--- config.mk ---
export PLATFORM = ihp-sg13g2
export DESIGN_NAME = mul_share_arb
export DESIGN_NICKNAME = d
export VERILOG_FILES = /design/src/rtl/mul_share_arb.sv
export SDC_FILE = /design/constraint.sdc
export NUM_CORES = 1
export LEC_CHECK = 0
export ABC_AREA = 1
export BUFFER_PORTS_ARGS = -buffer_cell sg13g2_buf_2
export CAP_MARGIN = 25
export CORE_MARGIN = 24
export CORE_UTILIZATION = 40
export DETAILED_ROUTE_END_ITERATION = 10
export PLACE_DENSITY = 0.75
export SLEW_MARGIN = 25
export SYNTH_ARGS = -nofsm -noshare
export SYNTH_HDL_FRONTEND = slang
export SYNTH_SLANG_ARGS = --single-unit
--- constraint.sdc ---
create_clock -name clock -period 1.32 [get_ports clock]
set_input_delay 0.132 -clock clock [delete_from_list [all_inputs] [get_ports clock]]
set_output_delay 0.132 -clock clock [all_outputs]
set_load 0.01 [all_outputs]
--- src/rtl/mul_share_arb.sv ---
// Round-robin arbiter sharing one pipelined 32x32 multiplier among NREQ requesters.
// A tag pipe matched to the multiplier latency routes each product back to its issuer.
module mul_share_arb #(
  parameter int unsigned NREQ = 4,
  parameter int unsigned LAT  = 2
) (
  input  logic               clock,
  input  logic               reset,
  input  logic [NREQ-1:0]    req_valid,
  output logic [NREQ-1:0]    req_ready,
  input  logic [NREQ*32-1:0] req_a,
  input  logic [NREQ*32-1:0] req_b,
  output logic [31:0]        mul_a,
  output logic [31:0]        mul_b,
  input  logic [63:0]        mul_p,
  output logic [NREQ-1:0]    rsp_valid,
  output logic [63:0]        rsp_p,
  output logic               busy
);

  localparam int unsigned IdxW = (NREQ > 1) ? $clog2(NREQ) : 1;

  logic [IdxW-1:0]          ptr_q, ptr_d;
  logic [31:0]              mul_a_q, mul_b_q;
  logic [LAT:0]             tag_vld_q;
  logic [LAT:0][IdxW-1:0]   tag_idx_q;

  logic                     grant_found;
  logic [IdxW-1:0]          grant_idx;
  logic [IdxW:0]            scan_sum;
  logic [IdxW-1:0]          scan_idx;
  logic                     xfer;

  // Scan ptr, ptr+1, ... modulo NREQ; first valid requester wins.
  always_comb begin
    grant_found = 1'b0;
    grant_idx   = '0;
    scan_sum    = '0;
    scan_idx    = '0;
    for (int unsigned k = 0; k < NREQ; k++) begin
      scan_sum = {1'b0, ptr_q} + (IdxW+1)'(k);
      if (scan_sum >= (IdxW+1)'(NREQ)) begin
        scan_sum = scan_sum - (IdxW+1)'(NREQ);
      end
      scan_idx = scan_sum[IdxW-1:0];
      if (!grant_found && req_valid[scan_idx]) begin
        grant_found = 1'b1;
        grant_idx   = scan_idx;
      end
    end
  end

  assign xfer = grant_found & ~reset;

  always_comb begin
    req_ready = '0;
    if (xfer) begin
      req_ready[grant_idx] = 1'b1;
    end
  end

  always_comb begin
    ptr_d = ptr_q;
    if (xfer) begin
      ptr_d = (grant_idx == IdxW'(NREQ - 1)) ? '0 : grant_idx + 1'b1;
    end
  end

  always_ff @(posedge clock) begin
    if (reset) begin
      ptr_q     <= '0;
      mul_a_q   <= '0;
      mul_b_q   <= '0;
      tag_vld_q <= '0;
      tag_idx_q <= '0;
    end else begin
      ptr_q     <= ptr_d;
      tag_vld_q <= {tag_vld_q[LAT-1:0], xfer};
      tag_idx_q <= {tag_idx_q[LAT-1:0], grant_idx};
      if (xfer) begin
        mul_a_q <= req_a[32*grant_idx +: 32];
        mul_b_q <= req_b[32*grant_idx +: 32];
      end
    end
  end

  assign mul_a = mul_a_q;
  assign mul_b = mul_b_q;
  assign rsp_p = mul_p;

  // Gated during reset so products of discarded operations never surface.
  always_comb begin
    rsp_valid = '0;
    if (tag_vld_q[LAT] && !reset) begin
      rsp_valid[tag_idx_q[LAT]] = 1'b1;
    end
  end

  assign busy = (|req_valid) | (|tag_vld_q);

endmodule
==> results.md, run 1 <==
STA:
- The total count of max-transition violations in the final report is 0.
- The final-report hold violation count is 0.
- The number of max-fanout violations in the final report is 1.
- Dividing the final minimum period by the clock period gives 136.9%.
- Setup repair after global routing could not meet its margin everywhere.
- The worst relative slew slack is ~90%.
- The upper clock frequency limit is 0.5536 GHz.
- The transition time at the pin with the least slew margin is between 0.15 and 0.2 ns.
- The largest clock skew in the final design is approximately 0.0029 ns.
- The number of setup violations in the final report is 72.
- Across all setup checks in the final design, the least slack found is -0.4864 ns.
- The smallest clock period supported by the final layout is computed as approximately 1.8 ns.

Worst setup path:
- The launching element of the worst setup path is ptr_q[0].
- The launching point of the worst reg2reg path is ptr_q[0].
- The critical path is of the flop to primary output type.
- The endpoint type of the worst setup path is a primary output.
- In this run the critical register-to-register path is captured at mul_a[10].
- The depth of the most critical reg-to-reg path is 17.
- STA classifies the critical path startpoint as a flop.
- Data arrives at the worst endpoint at 1.67 ns.
- Along the worst path, the maximum fanout reaches 5.
- At the worst endpoint, the required time is 1.19 ns.
- Following the worst setup path forward leads to its endpoint at req_ready[3].
- The slack of the worst reg-to-reg path is -0.46 ns.

Routing:
- Dividing the detail-routed via count by the number of cells gives 5.094.
- In this run, the number of DRC markers left after iteration 0 of detailed routing was 337.
- The aggregate routed wire length is around 40,000 µm.
- The via count is about 7,400.
- The detailed-routing wirelength on Metal2 is approximately 21,000 µm.
- The detailed-routed wire length on Metal4 is approximately 1400 µm.
- In this run the remaining antenna-violating nets after routing total 0.
- The number of detailed-routing iterations run before antenna repair is 5.
- After detailed routing, the number of remaining DRC violations is 0.
- The routed wirelength normalized by instance count is ~27 µm.
- The total Metal3 wirelength after detailed routing is around 17,000 µm.

Layout:
- For this run, the post-layout net count is ~1,800.
- The library cell used most frequently in the layout, excluding fill and tap cells, is buf_2.
- The area growth from synthesis to layout is 55.58%.
- The number of fillers in the final layout is ~1,600.
- Cells fill about 64% of the core in the end.
- The number of antenna repair diodes is 0.
- The share of cells above drive strength 1 is about three fifths.
- The top cell types in the final layout, fill and taps aside, are buf_2 (363), nand2_2 (160), nand3_1 (118).

Yosys:
- Counting every instance in the synthesized netlist gives between 900 and 1,000.
- The synthesized cell area is 12,240 µm².
- Sequential elements use between 30 and 40% of the synthesized area.
- Counting flops and latches in the post-synthesis netlist gives 75.
- The synthesis warning total is 1.
- The number of library cell types mapped by synthesis is 27.
- Dividing the synthesized area by the synthesized cell count gives approximately 13 µm².

Die:
- The height of the die is 222.9 µm.
- The flow inserted 0 tap cells.
- The overall die area is ~50,000 µm².
- The top-level I/O count is 463.
- The x dimension of the die is 222.9 µm.
- The placement row count is 45.
- The floorplan step defined a core boundary enclosing 29,720 µm².
- The effective utilization at floorplan is 41.18%.

Clock tree:
- The clock tree from TritonCTS is built.
- CTS placed an instance of buf_8 at the clock tree root.
- Clock tree synthesis inserted a total of 17 buffers.
- The clock latency on the worst-skew pair is 0.29 ns.
- In this run the deepest clock path goes through 2 buffers.
- CTS built an H-tree with a depth of 4.
- The tree built by TritonCTS fans out to 75 sinks.
- The clock transition at the register clock pins on the worst setup and hold paths after CTS is 0.03 ns.
- The hold-fix buffer count after cts is 0.

Global routing:
- The initial antenna violation count is 0.
- The number of global-route vias before repair was 7,832.
- Global routing used between 10% and 20% of the available Metal3 tracks.
- Summed over all layers, the global routing overflow is 0.
- The wire length of the first global-routing pass is 55,420 µm.
- The global-route track usage on Metal4 is less than 1%.
- In this run the most used layer during global routing was Metal2.
- Entering global routing, the biggest net connects 17 pins.
- In the global route stage, Metal2 resource usage came out at between 20 and 25%.
- The overall track demand over capacity in global routing is 10.00%.

Place:
- During placement, the flow inserted port buffers numbering 334.
- The wire-length estimate of the detail-placed layout is 31,830 µm.
- The congestion estimate from routability-driven global placement came to 0.6032.

Outcome:
- The final reports fail on fanout limit, setup timing.
- The run finished, with violations left.

Job:
- Across the run, the number of max-cap violations was 0.

Hold path:
- The worst hold path belongs to the class input pin to flop.
timing repair:
action	4_1_cts	5_1_grt
hold endpoints to repair	0	0
pin swaps	83	93
setup endpoints to repair	71	74
gates resized for setup	126	96
setup buffers	22	23
cell families (layout without fill, tap and decap cells):
kind of cell           Yosys count  after routing  synth area share [%]
AND/OR/NAND/NOR                605            605                 45.62
buffers and inverters          193            617                 17.05
AO/OA/AOI/OAI                   76             76                 7.013
flip-flops                      75             75                 30.02
XOR/XNOR                         2              2                0.2372
other                            1             75               0.05930
cell type report:
class                      instances  area [µm²]  area share, %
timing repair buffer             526        6492          34.10
tie                               75       544.3          2.859
clock inverter                     5       27.22         0.1429
inverter                          59       335.7          1.763
multi-input combinational        683        7143          37.52
sequential                        75        3676          19.31
clock buffer                      27       821.9          4.317
per-stage QoR:
step / worst slack [ns] / TNS, ns / cells / hold slack, ns / area (µm²)
floorplan: -0.04155 / -1.610 / 1026 / 0.2464 / 13060
CTS: -0.3921 / -20.01 / 1437 / 0.07652 / 18240
global route: -0.6272 / -36.33 / 1450 / 0.07809 / 19040
detailed placement: -0.2561 / -14.87 / 1385 / 0.2503 / 16290
finish: -0.4864 / -27.85 / 1450 / 0.1034 / 19040
global placement: -0.2219 / -12.40 / 1385 / 0.2479 / 16290
worst min path at each step:
| stage | depth (start not counted) | slack (ns) | end | startpoint |
|---|---|---|---|---|
| 3_5_place_dp | 1 | 0.25 | tag_idx_q[2] | tag_idx_q[0] |
| 6_report | 5 | 0.10 | mul_a[22] | req_a[54] |
| 2_1_floorplan | 1 | 0.25 | tag_idx_q[2] | tag_idx_q[0] |
| 5_1_grt | 5 | 0.08 | mul_a[0] | req_a[32] |
| 3_3_place_gp | 1 | 0.25 | tag_idx_q[5] | tag_idx_q[3] |
| 4_1_cts | 5 | 0.08 | mul_b[2] | req_b[34] |
flip-flops by register name, summed over array words and instances (netlist names):
signal     cells
mul_a         32
mul_b         32
tag_idx_q      6
tag_vld_q      3
ptr_q          2
synthesized netlist by cell type (all sizes together):
cell	count	area (µm²)
inv	59	335.7
tiehi	1	7.258
xnor2	1	14.52
nor2	106	965.3
dfrbpq	75	3674
buf	134	1751
nand2	266	2235
xor2	1	14.52
nand4	2	21.77
nor2b	50	595.1
nor4	4	43.55
a21oi	32	459.0
and2	1	9.072
o21ai	44	399.2
nand3	118	1070
nor3	58	642.3
critical path: stages, from the launching register on:
cell and delay [ns]:
dfrbpq_2 0.22, buf_2 0.10, xor2_1 0.16, nor2_2 0.07, nor2_2 0.09, buf_1 0.10, nand2_2 0.05, nand3_1 0.06
nand2_2 0.11, buf_8 0.11, buf_16 0.07, buf_16 0.07, nor3_2 0.06, buf_2 0.10
per-layer routing:
| layer | vias up | share of wire, % |
|---|---|---|
| Metal5 | - | 0 |
| Metal2 | 3276 | 54 |
| Metal3 | 183 | 42 |
| Metal1 | 3927 | - |
| Metal4 | 0 | 3.6 |
Power of run 1 is not shown: default switching activity piles up to over one toggle a cycle in this logic, so the estimate is an artifact.
==> inputs of run 2 (changes only) <==
- CORE_UTILIZATION: 40 -> 42
- PLACE_DENSITY: 0.75 -> 0.79
==> run 2 against run 1 <==
Net effect: critical path type unchanged; the flow still finishes with violations (fanout limit, setup timing); highest routed layer is now Metal5; largest cell class unchanged; non-clock buffer count grew 18; routed wire length increased by 4.6%; hold slack got worse by 0.011 ns.
==> results.md, run 2 (same netlist as run 1, synthesis figures left out) <==
Layout:
- Most used cells in the layout excluding fill and tap cells: buf_2 (365), nand2_2 (152), nand3_1 (118) (was buf_2 (363), nand2_2 (160), nand3_1 (118)).
- The number of fillers in the final layout came to 1,403 (was 1,591).
- The synthesis-to-layout area growth was 54.03% (was 55.58%).
- The sequential cell area in the final layout came to 3678 µm² (was 3676 µm²).
- The share of cells above drive strength 1 is 58.04% (was 59.24%).
- The final-stage net count is 1,781 (was 1,763).
- The number of antenna repair diodes is 0 (unchanged).
- The area taken by multi-input logic gates is 7087 µm² (was 7143 µm²).
- The most common cell after layout, fill and taps aside is buf_2 (unchanged).

Worst setup path:
- The required time reported for the critical path endpoint is 1.19 ns (about the same).
- The critical-path maximum fanout is 5 (unchanged).
- The endpoint type of the worst setup path is a primary output (unchanged).
- The type of origin of the critical path is a flop (unchanged).
- The slack of the worst reg-to-reg path is -0.45 ns (was -0.46 ns).
- The arrival time of data at the critical path endpoint is 1.67 ns (about the same).
- The kind of critical path is flop to primary output (unchanged).

Routing:
- The initial DRC count is 458 (was 337).
- The number of detailed-routing iterations run before antenna repair is 5 (unchanged).
- The routed wirelength normalized by instance count is 27.91 µm (was 27.01 µm).
- The number of remaining DRC errors was 0 (unchanged).
- The aggregate routed wire length is 40,970 µm (was 39,170 µm).
- The ratio of routed vias to standard cells is 5.302 (was 5.094).
- The via count is 7,784 (was 7,386).
- The post-detailed-route count of antenna-violating nets is 0 (unchanged).

STA:
- The post-route fraction of the period consumed by the critical path is 136.8% (was 136.9%).
- The largest clock skew in the final design is 0.006570 ns (was 0.002885 ns).
- The shortest clock period the worst path allows after layout was 1.806 ns (about the same).
- The slack of the critical path was -0.4857 ns (was -0.4864 ns).
- The number of max-fanout violations in the final report is 1 (unchanged).
- The worst relative slew slack is 90.70% (was 92.27%).
- Unrepaired setup endpoints after global routing: true (unchanged).
- The upper clock frequency limit is 0.5538 GHz (was 0.5536 GHz).
- The total count of max-transition violations in the final report was 0 (unchanged).
- The transition time at the pin with the least slew margin is 0.2331 ns (was 0.1938 ns).
- The final-report hold violation count is 0 (unchanged).
- The number of setup violations in the final report is 73 (was 72).

Clock tree:
- The number of sinks on the clock net is 75 (unchanged).
- The clock latency on the worst-skew pair is 0.30 ns (was 0.29 ns).
- The number of buffers inserted during clock tree synthesis is 17 (unchanged).
- The clock root buffer was buf_8 (unchanged).
- The hold-fix buffer count after cts is 0 (unchanged).
- The deepest clock path buffer count is 2 (unchanged).
- The level count of the clock H-tree came to 4 (unchanged).
- The clock transition at the register clock pins on the worst setup and hold paths after CTS was 0.03 ns (about the same).
- The clock tree from TritonCTS is built (unchanged).

Global routing:
- The wire length of the first global-routing pass was 56,380 µm (was 55,420 µm).
- The overall track demand over capacity in global routing is 10.55% (was 10.00%).
- The initial antenna violation count came to 0 (unchanged).
- The number of global-route vias before repair was 7,740 (was 7,832).
- The global-route congestion overflow total came to 0 (unchanged).
- The pin count of the biggest net entering global routing is 17 (unchanged).

Place:
- The pre-CTS worst setup slack is -0.3793 ns (was -0.2561 ns).
- The routability congestion estimate from global placement is 0.6076 (was 0.6032).
- The count of buffers from port buffering was 334 (unchanged).
- The detailed placement HPWL is 32,670 µm (was 31,830 µm).

Die:
- The number of tap cells inserted is 0 (unchanged).
- The height of the die is 218.7 µm (was 222.9 µm).
- The effective utilization at floorplan is 43.18% (was 41.18%).
- The top-level I/O count is 463 (unchanged).
- The area of the core region is 28,340 µm² (was 29,720 µm²).
- The placement row count is 44 (was 45).
- The overall die area is 47,830 µm² (was 49,690 µm²).
- The x dimension of the die was 218.7 µm (was 222.9 µm).

Outcome:
- Failing checks: fanout limit, setup timing (unchanged).
- Run status: finished, violations left (unchanged).

Hold path:
- The class of the worst hold path is input pin to flop (unchanged).

Job:
- The max-cap check violation count was 0 (unchanged).
-- run 2: repair_timing --
| action | CTS | global route |
|---|---|---|
| gates resized for setup | 75 | 108 |
| setup buffers | 25 | 24 |
| setup endpoints to repair | 73 | 74 |
| pin swaps | 17 | 55 |
| gates cloned | 0 | 0 |
-- run 2: final timing paths --
path                            cells after the start           end    startpoint
worst max-delay path                               11  req_ready[1]      ptr_q[0]
worst min-delay path                                5     mul_b[27]    req_b[123]
worst max register to register                     16      mul_a[1]      ptr_q[0]
worst min register to register                      1  tag_idx_q[3]  tag_idx_q[1]
-- run 2: stage by stage --
| step | instance area, µm² | hold WS (ns) | util, % | cells | TNS (ns) |
|---|---|---|---|---|---|
| global route | 18850 | 0.07027 | 66.51 | 1468 | -33.54 |
| global placement | 16440 | 0.2489 | 58.00 | 1391 | -15.64 |
| detailed placement | 16440 | 0.2544 | 58.02 | 1392 | -19.27 |
| CTS | 17900 | 0.07536 | 63.17 | 1449 | -21.09 |
| finish | 18850 | 0.09285 | 66.51 | 1468 | -25.56 |
| floorplan | 13060 | 0.2464 | - | 1026 | -1.610 |
-- run 2: critical path, cell delays in order, from the launching register on --
cell	delay, ns
dfrbpq_2	0.23
buf_2	0.10
xnor2_1	0.12
nor2_2	0.08
o21ai_1	0.11
buf_1	0.11
nand3_1	0.12
buf_2	0.13
buf_8	0.08
buf_8	0.07
nor3_2	0.11
buf_2	0.12
-- run 2: area by class of cell --
cell class	count	area share, %
Clock buffer	27	4.360
Clock inverter	5	0.1444
Inverter	59	1.838
Multi-Input combinational cell	683	37.60
Sequential cell	75	19.51
Tie cell	75	2.888
Timing Repair Buffer	544	33.66
-- run 2: layer usage --
metal   wire (µm)  up-vias  GRT usage, %
Metal5         54        -             0
Metal4       2210        4        0.3211
Metal3      16320      315         15.76
Metal2      22380     3483         27.43
Metal1          -     3982             -
Power of run 2 is left out for the same reason.
==> inputs of run 3 (changes only) <==
- REMOVE_ABC_BUFFERS: not set -> 1
- clock period: 1.32 -> 1.5 ns (I/O delays scaled with it)
==> run 3 against run 2 <==
Net effect: the flow still finishes with violations (fanout limit, setup timing); sequential share of layout area increased by 0.65 points; register-to-register slack improved by 0.19 ns; critical path type unchanged; cell area shrank 3.3%; die area unchanged; critical path depth down 1; utilization fell by 2.2 points; count of clock-buffer cells in the layout is 10 lower; clock skew decreased by 0.0026 ns; via count rose by 0.13%; hold slack lost 0.036 ns; worst setup slack better by 0.22 ns.
==> results.md, run 3 (same netlist as run 1, synthesis figures left out) <==
Outcome:
- Run status: finished, violations left (unchanged).
- Failing checks: fanout limit, setup timing (unchanged).

Clock tree:
- The clock transition at the register clock pins on the worst setup and hold paths after CTS came to 0.03 ns (about the same).
- The hold-fix buffer count after cts is 0 (unchanged).
- The deepest clock path buffer count is 2 (unchanged).
- The number of buffers inserted during clock tree synthesis is 17 (unchanged).
- The clock tree from TritonCTS was built (unchanged).
- The clock root buffer is buf_8 (unchanged).
- The number of sinks on the clock net is 75 (unchanged).
- The level count of the clock H-tree is 4 (unchanged).
- The clock latency on the worst-skew pair is 0.29 ns (was 0.30 ns).

Worst setup path:
- The critical-path maximum fanout is 5 (unchanged).
- The slowest library cell on the worst path is dfrbpq_2 (unchanged).
- The kind of critical path is flop to primary output (unchanged).
- Cells traversed along the worst timing path: buf_8 -> xnor2_1 -> nor2_2 -> o21ai_1 -> buf_1 -> nand3_1 -> buf_4 -> buf_8 -> nor3_2 -> buf_2 (was buf_2 -> xnor2_1 -> nor2_2 -> o21ai_1 -> buf_1 -> nand3_1 -> buf_2 -> buf_8 -> buf_8 -> nor3_2 -> buf_2).
- The arrival time of data at the critical path endpoint is 1.62 ns (was 1.67 ns).
- The endpoint type of the worst setup path is a primary output (unchanged).
- The cell with the most instances on the worst path is buf_8 (was buf_2).
- The buffer and inverter count on the worst path came to 5 (was 6).
- The kind of cell with the highest combined delay on the critical path is buffers and inverters (unchanged).
- The largest incremental delay on the critical path is 0.21 ns (was 0.23 ns).
- The type of origin of the critical path is a flop (unchanged).
- The required time reported for the critical path endpoint is 1.35 ns (was 1.19 ns).

STA:
- The slack of the critical path was -0.2692 ns (was -0.4857 ns).
- The post-route fraction of the period consumed by the critical path is 117.9%.
- The transition time at the pin with the least slew margin is 0.2494 ns (was 0.2331 ns).
- Unrepaired setup endpoints after global routing: true (unchanged).
- The final-report hold violation count came to 0 (unchanged).
- The total count of max-transition violations in the final report is 0 (unchanged).
- The upper clock frequency limit is between 0.5 and 0.6 GHz.
- The shortest clock period the worst path allows after layout is roughly 1.8 ns.
- The worst relative slew slack is 90.05% (was 90.70%).
- The largest clock skew in the final design was 0.003991 ns (was 0.006570 ns).
- The number of setup violations in the final report is 69 (was 73).
- The minimum hold slack is 0.05666 ns (was 0.09285 ns).
- The number of max-fanout violations in the final report is 1 (unchanged).

Die:
- The area of the core region is 28,340 µm² (unchanged).
- The placement row count is 44 (unchanged).
- The overall die area is 47,830 µm² (unchanged).
- The height of the die is 218.7 µm (unchanged).
- The top-level I/O count is 463 (unchanged).
- The effective utilization at floorplan is 43.18% (unchanged).
- The x dimension of the die is 218.7 µm (unchanged).
- The number of tap cells inserted was 0 (unchanged).

Global routing:
- The wire length of the first global-routing pass is 62,170 µm (was 56,380 µm).
- The overall track demand over capacity in global routing is 12.11% (was 10.55%).
- The global-route congestion overflow total came to 0 (unchanged).
- The initial antenna violation count is 0 (unchanged).
- The pin count of the biggest net entering global routing is 17 (unchanged).
- The number of global-route vias before repair came to 7,702 (was 7,740).

Routing:
- The via count is 7,794 (was 7,784).
- The number of detailed-routing iterations run before antenna repair is 4 (was 5).
- The initial DRC count is 478 (was 458).
- The number of remaining DRC errors is 0 (unchanged).
- The post-detailed-route count of antenna-violating nets was 0 (unchanged).
- The aggregate routed wire length is 46,070 µm (was 40,970 µm).
- The ratio of routed vias to standard cells is 5.473 (was 5.302).
- The routed wirelength normalized by instance count is 32.35 µm (was 27.91 µm).

Job:
- The max-cap check violation count is 0 (unchanged).

Layout:
- The area of all placed cells without fillers is 18,230 µm² (was 18,850 µm²).
- The share of cells above drive strength 1 was 56.32% (was 58.04%).
- Most used cells in the layout excluding fill and tap cells: buf_2 (362), nand2_1 (134), nand2_2 (132) (was buf_2 (365), nand2_2 (152), nand3_1 (118)).
- The number of fillers in the final layout came to 1,483 (was 1,403).
- The final-stage net count is 1,747 (was 1,781).
- The most common cell after layout, fill and taps aside is buf_2 (unchanged).
- The synthesis-to-layout area growth came to 48.98% (was 54.03%).
- The sequential cell area in the final layout is 3676 µm² (was 3678 µm²).
- The core occupancy in the finished layout was 64.33% (was 66.51%).
- The area taken by multi-input logic gates is 6969 µm² (was 7087 µm²).
- The number of antenna repair diodes is 0 (unchanged).

Place:
- The routability congestion estimate from global placement is 0.6115 (was 0.6076).
- The pre-CTS worst setup slack is -0.1393 ns (was -0.3793 ns).
- The placement-stage cell area is 15,670 µm² (was 16,440 µm²).
- The detailed placement HPWL was 37,690 µm (was 32,670 µm).
- The count of buffers from port buffering is 334 (unchanged).

Hold path:
- The class of the worst hold path is input pin to flop (unchanged).
run 3: cell types whose count changed in the layout (fill, tap and decap cells not counted), sizes merged:
cell | before | now
buf | 571 | 527
run 3: repair_timing:
| item | 4_1_cts | 5_1_grt |
|---|---|---|
| hold endpoints to repair | 0 | 0 |
| pin swaps | 41 | 76 |
| setup endpoints to repair | 70 | 72 |
| resized for setup | 153 | 86 |
| setup buffers | 24 | 20 |
| cloned | 0 | 0 |
run 3: worst paths after layout:
path / start / to / slack [ns] / depth (start not counted)
max reg2reg: ptr_q[0] / mul_a[27] / -0.26 / 14
max: ptr_q[0] / req_ready[1] / -0.27 / 10
min: reset / tag_idx_q[1] / 0.06 / 2
min reg2reg: tag_idx_q[2] / tag_idx_q[4] / 0.25 / 1
run 3: final cells by class:
type                    count  area share [%]
multi-input cells         683           38.22
repair buffers            510           32.51
flip-flops and latches     75           20.16
clock buffers              17           4.110
tie cells                  75           2.985
inverters                  59           1.861
clock inverters             5          0.1493
run 3: metrics by stage:
stage | cells | setup TNS [ns]
2_1_floorplan | 892 | -183.36
3_3_place_gp | 1368 | -2.073
5_1_grt | 1424 | -22.55
6_report | 1424 | -12.42
3_5_place_dp | 1368 | -5.708
4_1_cts | 1412 | -4.559
run 3: metal layers:
metal | vias to the layer above | global-route usage [%] | wire length [µm]
Metal5 | - | 2.796 | 2782
Metal4 | 32 | 0.8349 | 2091
Metal3 | 283 | 18.78 | 19440
Metal2 | 3585 | 26.59 | 21750
Metal1 | 3894 | - | -
Power of run 3 is left out for the same reason.
